**src/rtl/ddr_maint_responder.sv**
```systemverilog
// Maintenance responder: gates R/W traffic and issues PREA->REF / PREA->MRS with tRP/tRFC/tMOD spacing.
// Optional DDR_MAINT_STATS_EN adds saturating ref_count / mrs_count outputs.
module ddr_maint_responder #(
  parameter int MRS_WIDTH = 14,
  parameter int T_RP      = 11,
  parameter int T_RFC     = 208,
  parameter int T_MOD     = 24,
  parameter int CNT_W     = 9
) (
  input  logic                 clock_t,
  input  logic                 reset_n,
  input  logic                 rw_proc,
  input  logic                 rw_busy,
  input  logic                 rw_req_valid,
  output logic                 rw_req_ready,
  output logic                 rw_idle,
  input  logic                 refresh_rdy,
  input  logic                 mrs_update_rdy,
  input  logic [MRS_WIDTH-1:0] mrs_update_cmd,
  output logic                 cmd_valid,
  output logic [1:0]           cmd_code,
  output logic [MRS_WIDTH-1:0] cmd_addr,
  output logic                 maint_busy,
  output logic                 err_proto
`ifdef DDR_MAINT_STATS_EN
  ,
  output logic [15:0]          ref_count,
  output logic [15:0]          mrs_count
`endif
);

  typedef enum logic [2:0] {S_RUN, S_PREA, S_TRP, S_REF, S_TRFC, S_MRS, S_TMOD} state_t;

  state_t               state_q, state_d;
  logic [CNT_W-1:0]     timer_q, timer_d;
  logic                 ref_pend, mrs_pend, ref_clr, mrs_clr;
  logic [MRS_WIDTH-1:0] mrs_q;

  // Timers expire when the decremented value reaches zero, so a load of T-1
  // spaces the issue states exactly T clocks apart.
  logic expire;
  assign expire = (timer_q <= CNT_W'(1));

  assign maint_busy   = (state_q != S_RUN);
  assign rw_req_ready = rw_proc & ~maint_busy & (state_q == S_RUN);

  always_comb begin
    state_d   = state_q;
    timer_d   = timer_q;
    cmd_valid = 1'b0;
    cmd_code  = 2'd0;
    cmd_addr  = '0;
    ref_clr   = 1'b0;
    mrs_clr   = 1'b0;
    case (state_q)
      S_RUN: begin
        // incoming pulses count too, so PREA follows a request by one clock
        if ((ref_pend | mrs_pend | refresh_rdy | mrs_update_rdy) & rw_idle) state_d = S_PREA;
      end
      S_PREA: begin
        cmd_valid = 1'b1;
        cmd_code  = 2'd1;
        timer_d   = CNT_W'(T_RP - 1);
        state_d   = S_TRP;
      end
      S_TRP: begin
        timer_d = timer_q - CNT_W'(1);
        if (expire) state_d = ref_pend ? S_REF : S_MRS;
      end
      S_REF: begin
        cmd_valid = 1'b1;
        cmd_code  = 2'd2;
        ref_clr   = 1'b1;
        timer_d   = CNT_W'(T_RFC - 1);
        state_d   = S_TRFC;
      end
      S_MRS: begin
        cmd_valid = 1'b1;
        cmd_code  = 2'd3;
        cmd_addr  = mrs_q;
        mrs_clr   = 1'b1;
        timer_d   = CNT_W'(T_MOD - 1);
        state_d   = S_TMOD;
      end
      S_TRFC: begin
        timer_d = timer_q - CNT_W'(1);
        if (expire) state_d = mrs_pend ? S_MRS : S_RUN;
      end
      S_TMOD: begin
        timer_d = timer_q - CNT_W'(1);
        if (expire) state_d = ref_pend ? S_REF : S_RUN;
      end
      default: state_d = S_RUN;
    endcase
  end

  always_ff @(posedge clock_t or negedge reset_n) begin
    if (!reset_n) begin
      state_q   <= S_RUN;
      timer_q   <= '0;
      ref_pend  <= 1'b0;
      mrs_pend  <= 1'b0;
      mrs_q     <= '0;
      rw_idle   <= 1'b1;
      err_proto <= 1'b0;
    end else begin
      state_q  <= state_d;
      timer_q  <= timer_d;
      // a new pulse beats a same-cycle clear
      ref_pend <= refresh_rdy | (ref_pend & ~ref_clr);
      mrs_pend <= mrs_update_rdy | (mrs_pend & ~mrs_clr);
      if (mrs_update_rdy) mrs_q <= mrs_update_cmd;
      rw_idle  <= ~rw_proc & ~rw_busy & ~(rw_req_valid & rw_req_ready);
      if ((refresh_rdy & ref_pend & ~ref_clr) | (mrs_update_rdy & mrs_pend & ~mrs_clr) |
          (rw_proc & maint_busy))
        err_proto <= 1'b1;
    end
  end

`ifdef DDR_MAINT_STATS_EN
  always_ff @(posedge clock_t or negedge reset_n) begin
    if (!reset_n) begin
      ref_count <= '0;
      mrs_count <= '0;
    end else begin
      if (state_q == S_REF && ref_count != 16'hFFFF) ref_count <= ref_count + 16'd1;
      if (state_q == S_MRS && mrs_count != 16'hFFFF) mrs_count <= mrs_count + 16'd1;
    end
  end
`endif

endmodule
```
**config.mk**
```make
export PLATFORM = ihp-sg13g2
export DESIGN_NAME = ddr_maint_responder
export DESIGN_NICKNAME = d
export VERILOG_FILES = /design/src/rtl/ddr_maint_responder.sv
export SDC_FILE = /design/constraint.sdc
export NUM_CORES = 1
export LEC_CHECK = 0
export BUFFER_PORTS_ARGS = -buffer_cell sg13g2_buf_1
export CAP_MARGIN = 20
export CORE_AREA = 18 18 104 107
export CTS_BUF_LIST = sg13g2_buf_16
export DETAILED_ROUTE_END_ITERATION = 10
export DIE_AREA = 0 0 122 125
export GPL_ROUTABILITY_DRIVEN = 0
export PLACE_DENSITY = 0.67
export REMOVE_ABC_BUFFERS = 1
export SYNTH_ARGS = -nofsm -noshare
export SYNTH_HDL_FRONTEND = slang
export SYNTH_SLANG_ARGS = --single-unit
```
**constraint.sdc**
```tcl
create_clock -name clock_t -period 1.5 [get_ports clock_t]
set_clock_uncertainty 0.15 [all_clocks]
set_input_delay 0.15 -clock clock_t [delete_from_list [all_inputs] [get_ports clock_t]]
set_output_delay 0.15 -clock clock_t [all_outputs]
set_load 0.02 [all_outputs]
```
==> results of run 1 <==
==> cell usage in the layout (no fill, tap or decap) <==
| cell | netlist | layout |
|---|---|---|
| o21ai_1 | 14 | 14 |
| a22oi_1 | 3 | 3 |
| dlygate4sd3_1 | 0 | 1 |
| nor2b_1 | 3 | 3 |
| or4_1 | 1 | 1 |
| nand2b_1 | 4 | 4 |
| a21oi_1 | 5 | 5 |
| xnor2_1 | 1 | 1 |
| mux2_1 | 18 | 18 |
| nor2_2 | 1 | 1 |
| nand3_1 | 6 | 6 |
| a21o_1 | 2 | 2 |
| and2_1 | 21 | 21 |
| nand3b_1 | 2 | 2 |
| inv_1 | 9 | 11 |
| buf_2 | 2 | 1 |
| nand2_1 | 11 | 11 |
| buf_1 | 5 | 58 |
| dfrbpq_1 | 30 | 30 |
| nor4_1 | 4 | 4 |
| nand4_1 | 2 | 2 |
| or2_1 | 3 | 3 |
| nor4_2 | 2 | 2 |
| a221oi_1 | 7 | 7 |
| buf_16 | 0 | 9 |
| nor2_1 | 7 | 7 |
| and3_1 | 4 | 4 |
==> synth_stat cells <==
| library cell | instances |
|---|---|
| dfrbpq_1 | 30 |
| and2_1 | 21 |
| mux2_1 | 18 |
| o21ai_1 | 14 |
| nand2_1 | 11 |
| inv_1 | 9 |
| a221oi_1 | 7 |
| nor2_1 | 7 |
| nand3_1 | 6 |
| a21oi_1 | 5 |
| buf_1 | 5 |
| and3_1 | 4 |
| buf_4 | 4 |
| nand2b_1 | 4 |
| nor4_1 | 4 |
| a22oi_1 | 3 |
| nor2b_1 | 3 |
| or2_1 | 3 |
| a21o_1 | 2 |
| buf_2 | 2 |
| nand3b_1 | 2 |
| nand4_1 | 2 |
| nor4_2 | 2 |
| buf_8 | 1 |
| nor2_2 | 1 |
| or4_1 | 1 |
| xnor2_1 | 1 |
==> timing repair <==
| item | in CTS | in global routing |
|---|---|---|
| hold endpoints to repair | 1 | 0 |
| setup endpoints to repair | 0 | 6 |
| gates resized for setup | 0 | 1 |
| hold buffers | 1 | 0 |
==> power by group <==
part           internal (mW)  switching [mW]  total [mW]
logic                 0.0356          0.0267      0.0623
registers               1.08          0.0104        1.09
clock network          0.873           0.299        1.17
total                   1.99           0.336        2.32
==> worst max path at each step <==
stage	end	start	slack, ns
6_report	cmd_addr[12]	state_q[0]	0.13
3_3_place_gp	state_q[2]	timer_q[2]	0.20
5_1_grt	cmd_addr[12]	state_q[0]	0.03
2_1_floorplan	cmd_addr[0]	state_q[0]	0.13
4_1_cts	cmd_addr[12]	state_q[0]	0.06
3_5_place_dp	state_q[2]	timer_q[2]	0.19
==> worst register-to-register path: stages (launching register included) <==
cell and delay [ns]:
dfrbpq_1 0.22, nor4_2 0.29, nand3_1 0.23, a221oi_1 0.24, nor4_2 0.07
==> metal layers <==
layer	vias to the layer above	part of all wire [%]
Metal5	-	0.088
Metal4	2	2.0
Metal3	32	48
Metal2	592	50
Metal1	748	-
==> area by class of cell <==
type / count / area [um2]
Inverter: 9 / 48.99
Timing Repair Buffer: 60 / 446.3
Multi-Input combinational cell: 121 / 1350
Sequential cell: 30 / 1470
Fill cell: 422 / 3694
Clock buffer: 9 / 408.2
Clock inverter: 2 / 10.89
==> flip-flops by register name, summed over array words and instances (netlist names) <==
name	count
state_q	3
ref_pend	1
mrs_q	14
mrs_pend	1
err_proto	1
timer_q	9
rw_idle	1
==> cell families (layout without fill, tap and decap cells) <==
| family | after synthesis | after routing |
|---|---|---|
| AND/OR/NAND/NOR | 71 | 71 |
| AO/OA/AOI/OAI | 31 | 31 |
| flip-flops | 30 | 30 |
| buffers and inverters | 21 | 80 |
| multiplexers | 18 | 18 |
| XOR/XNOR | 1 | 1 |
==> through the flow <==
stage,utilization [%],cell area (um2),hold WS (ns),cells,worst slack [ns]
3_3_place_gp,44.38,3297,0.1445,219,0.2047
5_1_grt,50.27,3734,0.01219,231,0.03247
6_report,50.27,3734,0.02184,231,0.1323
3_5_place_dp,44.38,3297,0.1480,219,0.1882
4_1_cts,50.24,3732,0.01358,231,0.06470
2_1_floorplan,-,2869,0.09701,160,0.1327
==> impl_metrics.json, run 1 <==
{
  "synthesis.instances": 172,
  "diodes": 0,
  "grt_most_used_layer": "Metal2",
  "final_nets": 252,
  "tap-cell-count": 0,
  "cts_root_buf": "buf_16",
  "final_max_slew_viol_count": 0,
  "synth_mux_area_share_pct": 10.87,
  "cpMaxStageDelayCell": "dfrbpq_1",
  "ys_ff_latch": 30,
  "ir_drop_mv": 3.642,
  "metal4_usage_pct": 0,
  "grt_start_max_net_pins": 9,
  "critPathArrivalTime_ns": 1.07,
  "die_x_um": 122,
  "crit_buf_inv": 2,
  "drive_gt1_share_pct": 5.628,
  "avgSynthCellArea_um2": 17.47,
  "cts_tree": "built",
  "hold_viol": 0,
  "die_h_um": 125,
  "synth_comb_area_leader": "simple AND/OR/NAND/NOR gates",
  "synth_top_area_share_pct": 48.91,
  "ys_warn_count": 1,
  "wl_metal4_um": 111,
  "yosysSeqAreaShare_pct": 48.91,
  "cp.depth": 5,
  "p_leak_nw": 255.5,
  "rr_endpoint": "state_q[2]",
  "crit_chain": "nor2b_1 > and2_1 > buf_2 > and2_1 > buf_1",
  "whs_path_depth": 3,
  "rrSetupSlack_ns": 0.17,
  "period_minus_slack_ns": 1.368,
  "io_buffers": 40,
  "maxClockFrequency_mhz": 731.1,
  "gr-usage-metal2_pct": 13.12,
  "outcome": "finished, final reports clean",
  "postRouteAntennaNets": 0,
  "setup_violations": 0,
  "worst-slew-pin-transition_ns": 0.3221,
  "htreeDepth": 3,
  "synth-compound-area-share_pct": 11.05,
  "power.density_nw_per_um2": 622.0,
  "cap_violations": 0,
  "critical-path-top-delay-family": "simple AND/OR/NAND/NOR gates",
  "hold_path.class": "in2reg",
  "initial_core_util_pct": 40.45,
  "clk_path_buf_depth": 2,
  "drv_fanout": 0,
  "endpoint_kind": "output pin",
  "wl_per_cell_um": 24.47,
  "cp_common_cell": "and2_1",
  "whs_endpoint": "ref_pend",
  "rr_worst_depth": 4,
  "antenna_found_initial": 0,
  "cp_max_fo": 8,
  "core_um2": 7428,
  "p_total_mw": 2.323,
  "metal3_usage_pct": 9.137,
  "grt-ovfl-total": 0,
  "clk_latency_ns": 0.16,
  "synth-xor-area-share_pct": 0.4831,
  "clkTransAtPathRegs_ns": 0.02,
  "worstHoldStart": "refresh_rdy",
  "drt_wl_total_mm": 5.653,
  "first_pass_iters": 4,
  "tritoncts.num_buffers": 9,
  "route.detailed.drc": 0,
  "io-pin-count": 42,
  "synthSimpleGateAreaFrac_pct": 22.53,
  "fp.dieArea_um2": 15250,
  "vias_per_cell": 5.948,
  "dp_hpwl_mm": 4.340,
  "path_class": "reg2out",
  "postCtsSetupBuffers": 0,
  "metal3_length_mm": 2.699,
  "grt_first_pass_wirelength_mm": 9.100,
  "yosys-top-cells-area": "dfrbpq_1, mux2_1, and2_1",
  "area_growth_pct": 24.28,
  "required_ns": 1.20,
  "finalCritPeriodShare_pct": 91.18,
  "grt_usage_pct": 5.474,
  "yosysTopAreaCell": "dfrbpq_1",
  "metal2Wirelength_mm": 2.837,
  "via_count": 1374,
  "drtIter0Drc": 65,
  "cp-start-kind": "flip-flop",
  "relSlewSlack_pct": 87.15,
  "clock-sinks": 30,
  "num_rows": 23,
  "r2r-start": "timer_q[2]",
  "grt_pass1_vias": 1438,
  "rsz0062_at_grt": "no",
  "yosysUniqueCellTypes": 27,
  "synth_area_um2": 3005,
  "tns_ns": 0,
  "worst_path_largest_cell_delay_ns": 0.23
}
(Power assumes the default switching activity.)
==> run 2, diff against run 1 <==
--- a/config.mk
+++ b/config.mk
@@ -5,12 +5,13 @@
 export SDC_FILE = /design/constraint.sdc
 export NUM_CORES = 1
 export LEC_CHECK = 0
+export ABC_AREA = 1
 export BUFFER_PORTS_ARGS = -buffer_cell sg13g2_buf_1
 export CAP_MARGIN = 20
-export CORE_AREA = 18 18 104 107
+export CORE_AREA = 18 18 102 105
 export CTS_BUF_LIST = sg13g2_buf_16
 export DETAILED_ROUTE_END_ITERATION = 10
-export DIE_AREA = 0 0 122 125
+export DIE_AREA = 0 0 120 123
 export GPL_ROUTABILITY_DRIVEN = 0
 export PLACE_DENSITY = 0.67
 export REMOVE_ABC_BUFFERS = 1
==> run 2 against run 1 <==
Net effect:
- combinational power increased by 27%
- register-to-register slack better by 0.13 ns
- critical endpoint is now cmd_addr[9]
- highest routed layer is now Metal4
- wire length fell by 10%
- largest cell class unchanged
- synthesized cell count grew 16%
- clock-buffer cell count is the same
- total power down 0.32%
- utilization rose by 3.6 points
- final cell count up 16%
- clock power hardly changed
==> impl_metrics.json, run 2 <==
{
  "drv_fanout": 0,
  "io-pin-count": 42,
  "die_x_um": 120,
  "via_count": 1389,
  "num_rows": 22,
  "required_ns": 1.20,
  "endpoint_kind": "output pin",
  "grt_first_pass_wirelength_mm": 8.625,
  "yosysSeqAreaShare_pct": 51.66,
  "largest_reg_flops": 14,
  "mostFrequentLayoutCell": "buf_1",
  "hold_viol": 0,
  "rr_worst_depth": 8,
  "fill_cells": 398,
  "tns_ns": 0,
  "synthesis.instances": 199,
  "drive_gt1_share_pct": 7.807,
  "p_leak_nw": 224.5,
  "ys_warn_count": 1,
  "wl_metal4_um": 42,
  "tritoncts.num_buffers": 9,
  "reg_top3": "mrs_q x14, timer_q x9, state_q x3",
  "cap_violations": 0,
  "metal2Wirelength_mm": 2.639,
  "period_minus_slack_ns": 1.353,
  "relSlewSlack_pct": 90.19,
  "core_um2": 6946,
  "hold_path.class": "in2reg",
  "p_total_mw": 2.315,
  "area_growth_pct": 31.44,
  "outcome": "finished, final reports clean",
  "route.detailed.drc": 0,
  "htreeDepth": 3,
  "drt_wl_total_mm": 5.076,
  "grt_usage_pct": 5.212,
  "post-synth-top-count-cell": "nand2_1",
  "synth_top_flop_cell": "dfrbpq_1",
  "multi_input_area_um2": 1118,
  "rr_endpoint": "state_q[2]",
  "whs_endpoint": "mrs_q[6]",
  "synth_area_um2": 2845,
  "grt_pass1_vias": 1479,
  "diodes": 0,
  "whs_path_depth": 3,
  "first_pass_iters": 4,
  "cts_root_buf": "buf_16",
  "metal3_length_mm": 2.395,
  "avgSynthCellArea_um2": 14.30,
  "clock-sinks": 30,
  "postRouteAntennaNets": 0,
  "largest_register": "mrs_q",
  "synth_top_area_share_pct": 51.66,
  "power.density_nw_per_um2": 619.1,
  "ys_ff_latch": 30,
  "regArea_um2": 1471,
  "synth_commonest_cells": "nand2_1, dfrbpq_1, inv_1, nor2_1, o21ai_1",
  "maxClockFrequency_mhz": 739.0,
  "worstHoldStart": "mrs_update_cmd[6]",
  "initial_core_util_pct": 40.96,
  "r2r-start": "state_q[1]",
  "clkTransAtPathRegs_ns": 0.02,
  "fp.dieArea_um2": 14760,
  "rrSetupSlack_ns": 0.30,
  "clk_latency_ns": 0.16,
  "setup_violations": 0,
  "grt-ovfl-total": 0,
  "worst-slew-pin-transition_ns": 0.2461,
  "drtIter0Drc": 53,
  "cp_max_fo": 8,
  "grt_start_max_net_pins": 9,
  "io_buffers": 40,
  "final_cell_mix": "buf_1, nand2_1, inv_1",
  "dp_hpwl_mm": 3.891,
  "cp-start-kind": "flip-flop",
  "yosysTopAreaCell": "dfrbpq_1",
  "yosysUniqueCellTypes": 23,
  "vias_per_cell": 5.164,
  "die_h_um": 123,
  "final_nets": 290,
  "finalCritPeriodShare_pct": 90.22,
  "path_class": "reg2out",
  "cts_tree": "built",
  "rsz0062_at_grt": "no",
  "antenna_found_initial": 0,
  "tap-cell-count": 0,
  "yosys-top-cells-area": "dfrbpq_1, nand2_1, nor2_1",
  "final_max_slew_viol_count": 0,
  "top_layer_used": "Metal4",
  "ir_drop_mv": 4.838,
  "critPathArrivalTime_ns": 1.05,
  "clk_path_buf_depth": 2,
  "wl_per_cell_um": 18.87
}
-- run 2: critical path: stages (launching register included) --
cell	delay (ns)
dfrbpq_2	0.23
inv_4	0.06
nor2_2	0.09
nand2_2	0.12
buf_1	0.16
nor2_1	0.09
buf_1	0.15
-- run 2: worst max path at each step --
| stage | from | slack [ns] | depth (start not counted) | end |
|---|---|---|---|---|
| floorplan | state_q[0] | 0.29 | 8 | state_q[2] |
| detailed placement | state_q[0] | 0.22 | 6 | cmd_addr[11] |
| finish | state_q[0] | 0.15 | 6 | cmd_addr[9] |
| global route | state_q[1] | 0.03 | 5 | cmd_addr[9] |
| CTS | state_q[0] | 0.03 | 6 | cmd_addr[11] |
| global placement | state_q[0] | 0.24 | 9 | state_q[2] |
-- run 2: what timing repair did --
action	CTS	global route
hold buffers	10	0
setup buffers	0	2
gates resized for setup	0	1
endpoints found under the hold margin	10	0
setup endpoints to repair	0	12
-- run 2: metrics by stage --
step | area [um2] | setup WS, ns | instances | hold WS, ns | utilization [%]
after floorplan | 2763 | 0.2923 | 194 | 0.08092 | -
after global placement | 3141 | 0.2375 | 246 | 0.1327 | 45.22
after detailed placement | 3141 | 0.2156 | 246 | 0.1355 | 45.22
after CTS | 3723 | 0.03037 | 267 | 0.0007229 | 53.61
after global routing | 3739 | 0.02990 | 269 | 0.01910 | 53.84
final | 3739 | 0.1468 | 269 | 0.01071 | 53.84
-- run 2: per-layer routing --
layer / GRT usage, % / vias to the layer above
Metal1: - / 791
Metal2: 11.87 / 586
Metal5: 0 / -
Metal4: 0 / 0
Metal3: 9.196 / 12
-- run 2: final cells by class --
cell class	count	share of cell area, %
inverter	31	4.706
multi-input combinational	133	29.89
timing repair buffer	64	14.85
sequential	30	39.35
clock inverter	2	0.2911
clock buffer	9	10.92
-- run 2: kinds of logic (layout without fill, tap and decap cells) --
family / Yosys count / count (layout) / synth area share [%]
AOI/OAI and AO/OA: 34 / 34 / 11.42
and+or+nand+nor: 98 / 98 / 27.36
xor gates and xnor gates: 1 / 1 / 0.5102
buffers and inverters: 36 / 106 / 9.056
DFF: 30 / 30 / 51.66
-- run 2: report_power, final --
part	switching, mW	internal [mW]
Sequential	0.00528	1.08
Clock	0.281	0.872
Combinational	0.0424	0.0366
